$ cat config.mk
export PLATFORM = asap7
export DESIGN_NAME = asic_eval_sequencer
export DESIGN_NICKNAME = d
export VERILOG_FILES = /design/src/rtl/asic_eval_sequencer.sv
export SDC_FILE = /design/constraint.sdc
export NUM_CORES = 1
export LEC_CHECK = 0
export ABC_AREA = 1
export BUFFER_PORTS_ARGS = -buffer_cell BUFx2_ASAP7_75t_R
export CAP_MARGIN = 20
export CORE_MARGIN = 1
export CORE_UTILIZATION = 56
export CORNER = TC
export CTS_CLUSTER_SIZE = 28
export DETAILED_ROUTE_END_ITERATION = 10
export GPL_ROUTABILITY_DRIVEN = 0
export PLACE_DENSITY = 0.77
export SLEW_MARGIN = 20
export SYNTH_ARGS = -nofsm -noshare
export SYNTH_HDL_FRONTEND = slang
export SYNTH_SLANG_ARGS = --single-unit
$ cat constraint.sdc
# times in ps, capacitances in fF
create_clock -name S_AXI_ACLK -period 887 [get_ports S_AXI_ACLK]
set_clock_uncertainty 20 [all_clocks]
set_input_delay 133.05 -clock S_AXI_ACLK [delete_from_list [all_inputs] [get_ports S_AXI_ACLK]]
set_output_delay 133.05 -clock S_AXI_ACLK [all_outputs]
set_load 2 [all_outputs]
$ cat src/rtl/asic_eval_sequencer.sv
`timescale 1ns/1ps
// -----------------------------------------------------------------------------
// asic_eval_sequencer
//
// Autonomous evaluation sequencer for the neuromorphic ASIC test bridge.
// For each enabled input character it:
//   - drives the character selection that feeds the PWM pattern generator,
//   - waits a programmable settle time,
//   - discards one stale XADC result set,
//   - accumulates SAMPLES result sets from the four analog output channels,
//   - classifies the character as the channel with the largest sum.
// Lives in the AXI clock domain.
//
// Ports
//   S_AXI_ACLK                 system clock
//   S_AXI_ARESETN              asynchronous active-low reset
//   start                      one-cycle pulse, begins a sweep when idle
//   abort                      synchronous abort back to idle (highest priority)
//   continuous                 repeat sweeps until abort
//   char_mask[3:0]             bit i enables character i (sampled at sweep start)
//   settle_cycles[SETTLE_W-1:0] settle wait after each selection change
//   meas_valid                 one-cycle pulse, MEASURED_AUX0..3 updated
//   MEASURED_AUX0..3[11:0]     latest XADC channel codes
//   char_select[1:0]           character driven to the pattern generator
//   busy                       high whenever the sequencer is not idle
//   result_valid               one-cycle pulse per classified character
//   result_char/result_class   character just classified / winning channel
//   result_max[11:0]           winning channel average
//   pass_vector[3:0]           bit i = character i classified as class i
//   done                       one-cycle pulse at the end of each sweep
// -----------------------------------------------------------------------------
module asic_eval_sequencer #(
  parameter int SAMPLES  = 4,
  parameter int SETTLE_W = 32
) (
  input  logic                S_AXI_ACLK,
  input  logic                S_AXI_ARESETN,
  input  logic                start,
  input  logic                abort,
  input  logic                continuous,
  input  logic [3:0]          char_mask,
  input  logic [SETTLE_W-1:0] settle_cycles,
  input  logic                meas_valid,
  input  logic [11:0]         MEASURED_AUX0,
  input  logic [11:0]         MEASURED_AUX1,
  input  logic [11:0]         MEASURED_AUX2,
  input  logic [11:0]         MEASURED_AUX3,
  output logic [1:0]          char_select,
  output logic                busy,
  output logic                result_valid,
  output logic [1:0]          result_char,
  output logic [1:0]          result_class,
  output logic [11:0]         result_max,
  output logic [3:0]          pass_vector,
  output logic                done
);

  localparam int LOG2S = (SAMPLES > 1) ? $clog2(SAMPLES) : 0;
  // Sum of SAMPLES 12-bit codes needs exactly LOG2S extra bits.
  localparam int ACC_W = 12 + LOG2S;
  localparam int CNT_W = LOG2S + 1;
  localparam logic [CNT_W-1:0] LAST_SAMPLE = CNT_W'(SAMPLES - 1);

  typedef enum logic [2:0] {
    ST_IDLE    = 3'd0,
    ST_SELECT  = 3'd1,
    ST_SETTLE  = 3'd2,
    ST_DISCARD = 3'd3,
    ST_ACCUM   = 3'd4,
    ST_DECIDE  = 3'd5,
    ST_NEXT    = 3'd6
  } state_t;

  state_t              state_q;
  logic [3:0]          mask_q;
  logic [SETTLE_W-1:0] settle_q;
  logic [SETTLE_W-1:0] settle_cnt_q;
  logic [1:0]          cur_char_q;
  logic [CNT_W-1:0]    samp_cnt_q;
  logic [ACC_W-1:0]    acc_q [4];

  logic [1:0]          char_select_q;
  logic                busy_q;
  logic                result_valid_q;
  logic [1:0]          result_char_q;
  logic [1:0]          result_class_q;
  logic [11:0]         result_max_q;
  logic [3:0]          pass_q;
  logic                done_q;

  logic [11:0]         aux [4];
  logic [1:0]          win_idx_d;
  logic [ACC_W-1:0]    win_val_d;
  logic [ACC_W-1:0]    win_avg_d;
  logic [2:0]          first_d;   // {found, index} of lowest enabled char in char_mask
  logic [2:0]          adv_d;     // {found, index} of next enabled char above current
  logic                unused_bits;

  assign aux[0] = MEASURED_AUX0;
  assign aux[1] = MEASURED_AUX1;
  assign aux[2] = MEASURED_AUX2;
  assign aux[3] = MEASURED_AUX3;

  // Lowest set bit of mask, returned as {found, index}.
  function automatic logic [2:0] lowest_char(input logic [3:0] mask);
    logic [2:0] r;
    r = 3'b000;
    for (int i = 3; i >= 0; i--) begin
      if (mask[i]) r = {1'b1, 2'(i)};
    end
    return r;
  endfunction

  // Lowest set bit of mask strictly above cur, returned as {found, index}.
  function automatic logic [2:0] next_char(input logic [3:0] mask,
                                           input logic [1:0] cur);
    logic [2:0] r;
    r = 3'b000;
    for (int i = 3; i >= 0; i--) begin
      if (mask[i] && (i > int'(cur))) r = {1'b1, 2'(i)};
    end
    return r;
  endfunction

  // Argmax with strict compare so ties resolve to the lowest channel.
  always_comb begin
    win_idx_d = 2'd0;
    win_val_d = acc_q[0];
    for (int i = 1; i < 4; i++) begin
      if (acc_q[i] > win_val_d) begin
        win_idx_d = 2'(i);
        win_val_d = acc_q[i];
      end
    end
  end

  // Sum fits in ACC_W bits, so the average always fits in the low 12 bits.
  assign win_avg_d   = win_val_d >> LOG2S;
  assign unused_bits = ^win_avg_d;

  assign first_d = lowest_char(char_mask);
  assign adv_d   = next_char(mask_q, cur_char_q);

  always_ff @(posedge S_AXI_ACLK or negedge S_AXI_ARESETN) begin
    if (!S_AXI_ARESETN) begin
      state_q        <= ST_IDLE;
      mask_q         <= '0;
      settle_q       <= '0;
      settle_cnt_q   <= '0;
      cur_char_q     <= '0;
      samp_cnt_q     <= '0;
      for (int i = 0; i < 4; i++) acc_q[i] <= '0;
      char_select_q  <= '0;
      busy_q         <= 1'b0;
      result_valid_q <= 1'b0;
      result_char_q  <= '0;
      result_class_q <= '0;
      result_max_q   <= '0;
      pass_q         <= '0;
      done_q         <= 1'b0;
    end else begin
      // Pulse outputs default low every cycle.
      result_valid_q <= 1'b0;
      done_q         <= 1'b0;

      if (abort) begin
        // char_select and pass_vector deliberately keep their values.
        state_q      <= ST_IDLE;
        busy_q       <= 1'b0;
        settle_cnt_q <= '0;
        samp_cnt_q   <= '0;
        for (int i = 0; i < 4; i++) acc_q[i] <= '0;
      end else begin
        case (state_q)
          ST_IDLE: begin
            if (start) begin
              mask_q   <= char_mask;
              settle_q <= settle_cycles;
              pass_q   <= '0;
              if (first_d[2]) begin
                cur_char_q <= first_d[1:0];
                busy_q     <= 1'b1;
                state_q    <= ST_SELECT;
              end else begin
                // Empty mask: an immediate, empty sweep.
                done_q <= 1'b1;
              end
            end
          end

          ST_SELECT: begin
            char_select_q <= cur_char_q;
            settle_cnt_q  <= '0;
            samp_cnt_q    <= '0;
            for (int i = 0; i < 4; i++) acc_q[i] <= '0;
            state_q       <= ST_SETTLE;
          end

          ST_SETTLE: begin
            if (settle_cnt_q == settle_q) begin
              state_q <= ST_DISCARD;
            end else begin
              settle_cnt_q <= settle_cnt_q + 1'b1;
            end
          end

          ST_DISCARD: begin
            // First result set after settling may straddle the change; drop it.
            if (meas_valid) state_q <= ST_ACCUM;
          end

          ST_ACCUM: begin
            if (meas_valid) begin
              for (int i = 0; i < 4; i++) begin
                acc_q[i] <= acc_q[i] + ACC_W'(aux[i]);
              end
              samp_cnt_q <= samp_cnt_q + CNT_W'(1);
              if (samp_cnt_q == LAST_SAMPLE) state_q <= ST_DECIDE;
            end
          end

          ST_DECIDE: begin
            result_valid_q     <= 1'b1;
            result_char_q      <= cur_char_q;
            result_class_q     <= win_idx_d;
            result_max_q       <= win_avg_d[11:0];
            pass_q[cur_char_q] <= (win_idx_d == cur_char_q);
            state_q            <= ST_NEXT;
          end

          ST_NEXT: begin
            if (adv_d[2]) begin
              cur_char_q <= adv_d[1:0];
              state_q    <= ST_SELECT;
            end else begin
              done_q <= 1'b1;
              if (continuous) begin
                mask_q   <= char_mask;
                settle_q <= settle_cycles;
                pass_q   <= '0;
                if (first_d[2]) begin
                  cur_char_q <= first_d[1:0];
                  state_q    <= ST_SELECT;
                end else begin
                  busy_q  <= 1'b0;
                  state_q <= ST_IDLE;
                end
              end else begin
                busy_q  <= 1'b0;
                state_q <= ST_IDLE;
              end
            end
          end

          default: begin
            busy_q  <= 1'b0;
            state_q <= ST_IDLE;
          end
        endcase
      end
    end
  end

  assign char_select  = char_select_q;
  assign busy         = busy_q;
  assign result_valid = result_valid_q;
  assign result_char  = result_char_q;
  assign result_class = result_class_q;
  assign result_max   = result_max_q;
  assign pass_vector  = pass_q;
  assign done         = done_q;

endmodule

==> flow_summary.yaml, run 1 <==
cells_and_area:
  design_area_um2: 208
  most-common-layout-cells: "247 x INVx1, 190 x NAND2x1, 156 x NOR2x1, 156 x DFFASRHQNx1, 156 x TIEHIx1"
  nets: 1859
  fin_cells: 1909
  final_common_cell: "INVx1"
  num_antenna_cells: 0
  synthToLayoutAreaGrowth_pct: 11.4
  drive_gt1_frac: 0.238
cts:
  hold_buffers: 0
  cts_root_buf: "BUFx4"
  cts_num_sinks: 156
  cts_tree: "done"
  cts_buffers: 17
  htree_levels: 4
  cts_setup_buffers: 0
  cts.reportedPaths.clkPinSlew_ps: 18
  cts_resized: 0
  worstSkewPairLatency_ps: 88
  clk_path_buf_depth: 2
detailed_routing:
  drtIter0Drc: 395
  num_vias: 13600
  drc: 0
  wl_m2_mm: 1.43
  wl_mm: 3.61
  viasPerCell: 7.11
  route.m4.wl_um: 395
  wl_m3_mm: 1.69
  wire_per_inst_um: 1.89
  ant_nets: 0
  dr.pass1.iters: 4
die:
  start_util: 0.566
  die-area_um2: 410
  std_cell_rows: 67
  core_area_um2: 329
  die_w_um: 20.2
  ioPinCount: 115
  die_y_um: 20.2
pwr:
  clkPwrFrac: 0.103
  p_int_uw: 776
  combPwrFrac: 0.762
  p_sw_frac: 0.568
  ir_drop_mv: 9.56
  cellLeakagePower_uw: 0.167
  cellPowerDensity_mw_per_mm2: 8660
  power_switching_uw: 1020
  seq_power_share: 0.135
timing:
  hold-worst-slack_ps: 35.9
  final-setup-viol-count: 0
  period_share: 0.942
  worst_pin_slew_ps: 258
  fin_ws_ps: 51.3
  finalSetupTns_ps: 0
  max_freq_ghz: 1.20
  period_needed_ps: 836
  slew_violations: 0
  finalHoldViolations: 0
  slew_headroom: 0.194
  rsz0062_at_grt: "false"
logic_synthesis:
  yosys_warnings: 1
  yosysUniqueCellTypes: 39
  ys_seq_area_frac: 0.317
  synth_cells: 1524
  syn_area_um2: 186
  yosysTopAreaCell: "DFFASRHQNx1"
  yosys.area.top_type_share: 0.317
  syn_area_per_cell_um2: 0.122
  synth_area_leaders: "DFFASRHQNx1 32%, NAND2x1 8.9%, NOR2x1 7.3%"
  async_reset_ff_frac: 1.00
  synth_seq_cells: 156
  ys.flop_type: "DFFASRHQNx1"
setup_path:
  crit_required_ps: 932
  crit_arrival_ps: 881
  cp.depth: 29
  max_stage_delay_ps: 86
  cp.buffers_inverters: 6
  crit_family: "simple AND/OR/NAND/NOR gates"
  crit_path_frequent_cell: "OAI21x1"
  slowest_stage: "DFFASRHQNx1"
  cp-end-kind: "register"
  crit_type: "reg -> reg"
  reg2reg_depth: 29
  critPathLaunchType: "register"
  cp_max_fo: 32
placement:
  dp_worst_setup_slack_ps: 51.9
  dp_hpwl_mm: 2.79
  dp_cells: 1877
  postPlaceCellArea_um2: 202
  port_buffers: 114
flow_run:
  drv_cap: 0
global_route:
  grt_first_pass_wirelength_mm: 5.89
  grt_max_degree: 89
  grt_usage: 0.108
  overflow: 0
  grt_pass1_vias: 12400
hold_path:
  worstHoldPathType: "reg -> reg"
  hold_path_depth: 1
status:
  status: "finished clean"
==> synth_stat cells, types with 3 or more instances <==
cell,number
OR2x2,28
NAND2x1,190
OA211x2,6
MAJx2,10
AND3x1,56
XNOR2x2,63
FAx1,5
XOR2x2,17
OA21x2,68
NOR3x1,6
AO21x1,99
NOR2x2,4
NOR2x1,156
INVx1,247
NAND2x2,9
AND2x2,47
BUFx3,11
BUFx4f,4
BUFx2,44
AND5x1,4
NAND3x1,8
AO32x1,50
DFFASRHQNx1,156
AO22x2,10
XNOR2x1,3
OR3x1,20
AO22x1,11
OAI21x1,95
AOI211x1,8
AND4x1,7
AOI21x1,72
==> state kept, by name, indices dropped and copies added (netlist names) <==
signal / cells
result_char: 2
busy: 1
result_max: 12
done: 1
samp_cnt_q: 3
acc_q: 56
settle_q: 32
result_class: 2
mask_q: 3
pass_vector: 4
result_valid: 1
char_select: 2
state_q: 3
settle_cnt_q: 32
cur_char_q: 2
==> metal layers <==
metal,GRT usage,share of wire,vias to the layer above
M7,0,0,-
M6,0,0,0
M5,0.0212,0.024,0
M4,0.0238,0.11,88
M3,0.209,0.47,779
M2,0.277,0.40,7437
M1,-,-,5274
==> worst reg2reg max path: cells and delay by family (launching register included) <==
kind                   cells  stage delay [ps]
buffers and inverters      6              190
AND/OR/NAND/NOR           12              269
AO/OA/AOI/OAI             11              250
flip-flops                 1               86
==> cells by family after synthesis <==
| logic type | Yosys count | synth area share |
|---|---|---|
| simple gates | 537 | 0.263 |
| buf+inv | 309 | 0.0848 |
| flops | 156 | 0.317 |
| other cells | 1 | 0.000235 |
| fa+ha+maj | 15 | 0.0125 |
| compound gates | 423 | 0.250 |
| xor+xnor | 83 | 0.0717 |
==> final timing paths <==
kind                                       end           start  slack [ps]
max in group asynchronous         settle_q[29]   S_AXI_ARESETN         647
worst min register to register  result_max[10]  result_max[10]          36
worst min-delay path            result_max[10]  result_max[10]          36
worst max register to register  pass_vector[2]       acc_q[51]          51
min in group asynchronous        result_max[4]   S_AXI_ARESETN          43
worst max-delay path            pass_vector[2]       acc_q[51]          51
==> power by group through the flow <==
stage | sequential (µW) | clock [µW] | combinational [µW]
final | 242 | 185 | 1370
after global routing | 245 | 193 | 1430
after CTS | 242 | 186 | 1360
after detailed placement | 246 | 0 | 1360
after global placement | 246 | 0 | 1340
after floorplan | 236 | 0 | 1250
==> per-stage QoR <==
| step | utilization | power, µW |
|---|---|---|
| after detailed placement | 0.612 | 1600 |
| after global routing | 0.630 | 1870 |
| final | 0.630 | 1800 |
| after floorplan | - | 1490 |
| after CTS | 0.628 | 1790 |
| after global placement | 0.612 | 1590 |
==> final cells by class <==
cell class                 instances  area [µm²]
clock inverter                    10        1.43
timing repair buffer             127        10.2
tie                              156        6.82
tap                              134        3.91
multi-input combinational       1058         111
clock buffer                      20        3.85
fill                            1840         122
sequential                       156        59.1
inverter                         248        10.9
(Power assumes the default switching activity.)
==> run 2, diff against run 1 <==
--- a/config.mk
+++ b/config.mk
@@ -5,7 +5,6 @@
 export SDC_FILE = /design/constraint.sdc
 export NUM_CORES = 1
 export LEC_CHECK = 0
-export ABC_AREA = 1
 export BUFFER_PORTS_ARGS = -buffer_cell BUFx2_ASAP7_75t_R
 export CAP_MARGIN = 20
 export CORE_MARGIN = 1
@@ -15,6 +14,7 @@
 export DETAILED_ROUTE_END_ITERATION = 10
 export GPL_ROUTABILITY_DRIVEN = 0
 export PLACE_DENSITY = 0.77
+export SETUP_SLACK_MARGIN = 10.0
 export SLEW_MARGIN = 20
 export SYNTH_ARGS = -nofsm -noshare
 export SYNTH_HDL_FRONTEND = slang
==> flow_summary.yaml, run 2 <==
cts:
  cts_root_buf: "BUFx4"
  cts_resized: 0
  cts_tree: "done"
  cts_num_sinks: 156
  cts.reportedPaths.clkPinSlew_ps: 18
  hold_buffers: 0
  cts_setup_buffers: 0
  worstSkewPairLatency_ps: 91
  cts_buffers: 17
  clk_path_buf_depth: 2
  htree_levels: 4
logic_synthesis:
  yosysTopAreaCell: "DFFASRHQNx1"
  syn_area_um2: 179
  ys_seq_area_frac: 0.331
  ys.flop_type: "DFFASRHQNx1"
  synth_cells: 1325
  yosys.area.top_type_share: 0.331
  yosys_warnings: 1
  yosysMostFrequentCell: "DFFASRHQNx1"
  synth_area_leaders: "DFFASRHQNx1 33%, XNOR2x2 6.9%, AO21x1 6.4%"
  synth_common_cells: "156 x DFFASRHQNx1, 135 x INVx1, 131 x AO21x1, 86 x AND3x1, 77 x XNOR2x2"
  syn_area_per_cell_um2: 0.135
  async_reset_ff_frac: 1.00
  synth_seq_cells: 156
  yosysUniqueCellTypes: 53
pwr:
  ir_drop_mv: 4.73
  fin_total_pwr_uw: 1670
  cellLeakagePower_uw: 0.154
  cellPowerDensity_mw_per_mm2: 8450
setup_path:
  path_cells: "XOR2x1 -> AO221x1 -> AO21x1 -> OR4x1 -> OR2x6 -> NAND2x1 -> BUFx3 -> AOI211x1 -> OR4x1 -> NAND3x2 -> AO22x2 -> AOI221x1 -> OR3x1 -> AND5x2 -> NAND2x1 -> AO31x2 -> AO22x2 -> AO21x1"
  crit_arrival_ps: 895
  startpoint: "acc_q[33]"
  cp-end-kind: "register"
  max_stage_delay_ps: 84
  r2r_slack_ps: 40
  crit_required_ps: 935
  rr_endpoint: "pass_vector[0]"
  critPathLaunchType: "register"
  crit_type: "reg -> reg"
  critPathCapture: "pass_vector[0]"
  slowest_stage: "DFFASRHQNx1"
  reg2reg_from: "acc_q[33]"
  reg2reg_depth: 18
  cp_max_fo: 22
placement:
  dp_worst_setup_slack_ps: 56.2
  dp_hpwl_mm: 2.78
  postPlaceCellArea_um2: 192
  port_buffers: 114
detailed_routing:
  ant_nets: 0
  route.m4.wl_um: 451
  drtIter0Drc: 309
  wl_m2_mm: 1.39
  dr.pass1.iters: 7
  wire_per_inst_um: 2.20
  num_vias: 13400
  drc: 0
  viasPerCell: 7.90
  wl_mm: 3.72
  wl_m3_mm: 1.78
timing:
  finalSetupTns_ps: 0
  slew_headroom: 0.219
  rsz0062_at_grt: "false"
  period_share: 0.955
  final-setup-viol-count: 0
  period_needed_ps: 847
  worst_pin_slew_ps: 250
  slew_violations: 0
  max_freq_ghz: 1.18
  finalHoldViolations: 0
  fin_ws_ps: 39.8
cells_and_area:
  largest_register_ffs: 56
  drive_gt1_frac: 0.314
  fill_cells: 1684
  nets: 1643
  largest_register: "acc_q"
  reg_top3: "acc_q: 56 flops, settle_cnt_q: 32 flops, settle_q: 32 flops"
  num_antenna_cells: 0
  design_area_um2: 198
  most-common-layout-cells: "156 x DFFASRHQNx1, 156 x TIEHIx1, 135 x INVx1, 130 x AO21x1, 113 x BUFx2"
  synthToLayoutAreaGrowth_pct: 10.9
die:
  core_area_um2: 313
  die-area_um2: 394
  std_cell_rows: 65
  start_util: 0.571
  die_w_um: 19.9
  ioPinCount: 115
  die_y_um: 19.9
global_route:
  overflow: 0
  grt_max_degree: 110
  grt_pass1_vias: 12000
  grt_first_pass_wirelength_mm: 5.94
  grt_usage: 0.116
status:
  status: "finished clean"
hold_path:
  worstHoldPathType: "reg -> reg"
flow_run:
  drv_cap: 0
==> run 2: cell types whose count changed after synthesis, sizes merged, moves of 46 or more <==
cell   previous run  this run
INV             248       137
MAJ              10        59
OR3              20        66
NOR2            160        53
AOI21            72        15
NAND2           199        63
==> run 2: final cells by class <==
cell class / instances / area [µm²] / share of cell area
clock buffers: 18 / 3.57 / 0.0180
multi-input cells: 954 / 107 / 0.540
well taps: 130 / 3.79 / 0.0191
tie cells: 156 / 6.82 / 0.0344
inverters: 137 / 6.02 / 0.0304
flip-flops and latches: 156 / 59.1 / 0.298
clock inverters: 14 / 2.33 / 0.0118
repair buffers: 126 / 9.51 / 0.0480
==> run 2: how the worst min path moves through the flow <==
stage	end	slack [ps]	depth (start not counted)	start
after floorplan	pass_vector[3]	35	1	pass_vector[3]
after global placement	pass_vector[3]	37	1	pass_vector[3]
after detailed placement	pass_vector[3]	37	1	pass_vector[3]
after CTS	settle_q[1]	37	2	settle_cycles[1]
after global routing	settle_q[1]	37	2	settle_cycles[1]
final	result_class[1]	37	1	result_class[1]
==> run 2: stage by stage <==
step / hold slack, ps / util / cells
finish: 37.2 / 0.633 / 1691
global route: 36.7 / 0.633 / 1691
CTS: 36.8 / 0.633 / 1691
detailed placement: 37.5 / 0.615 / 1659
global placement: 37.3 / 0.615 / 1659
floorplan: 34.9 / - / 1480
==> run 2: critical path: cells and delay by family (launching register included) <==
family                    cells  cell delay (ps)
AOI/OAI and AO/OA             8              312
xor gates and xnor gates      1               34
buffers and inverters         1               37
DFF                           1               84
and+or+nand+nor               8              330
==> run 2: where the power goes <==
| part | internal (µW) | switching (µW) |
|---|---|---|
| clock network | 94.0 | 95.6 |
| registers | 210 | 50.5 |
| logic | 545 | 679 |
==> run 2: cell families after synthesis <==
family | after synthesis | synth area share
buf+inv | 214 | 0.0703
flops | 156 | 0.331
compound gates | 358 | 0.232
other cells | 1 | 0.000245
simple gates | 435 | 0.230
fa+ha+maj | 64 | 0.0490
xor+xnor | 97 | 0.0873
==> run 2: metal layers <==
layer	GRT usage	part of all wire	up-vias
M1	-	-	4923
M2	0.287	0.37	7377
M3	0.227	0.48	955
M4	0.0292	0.12	104
M5	0.0270	0.027	0
M6	0	0	0
M7	0	0	-
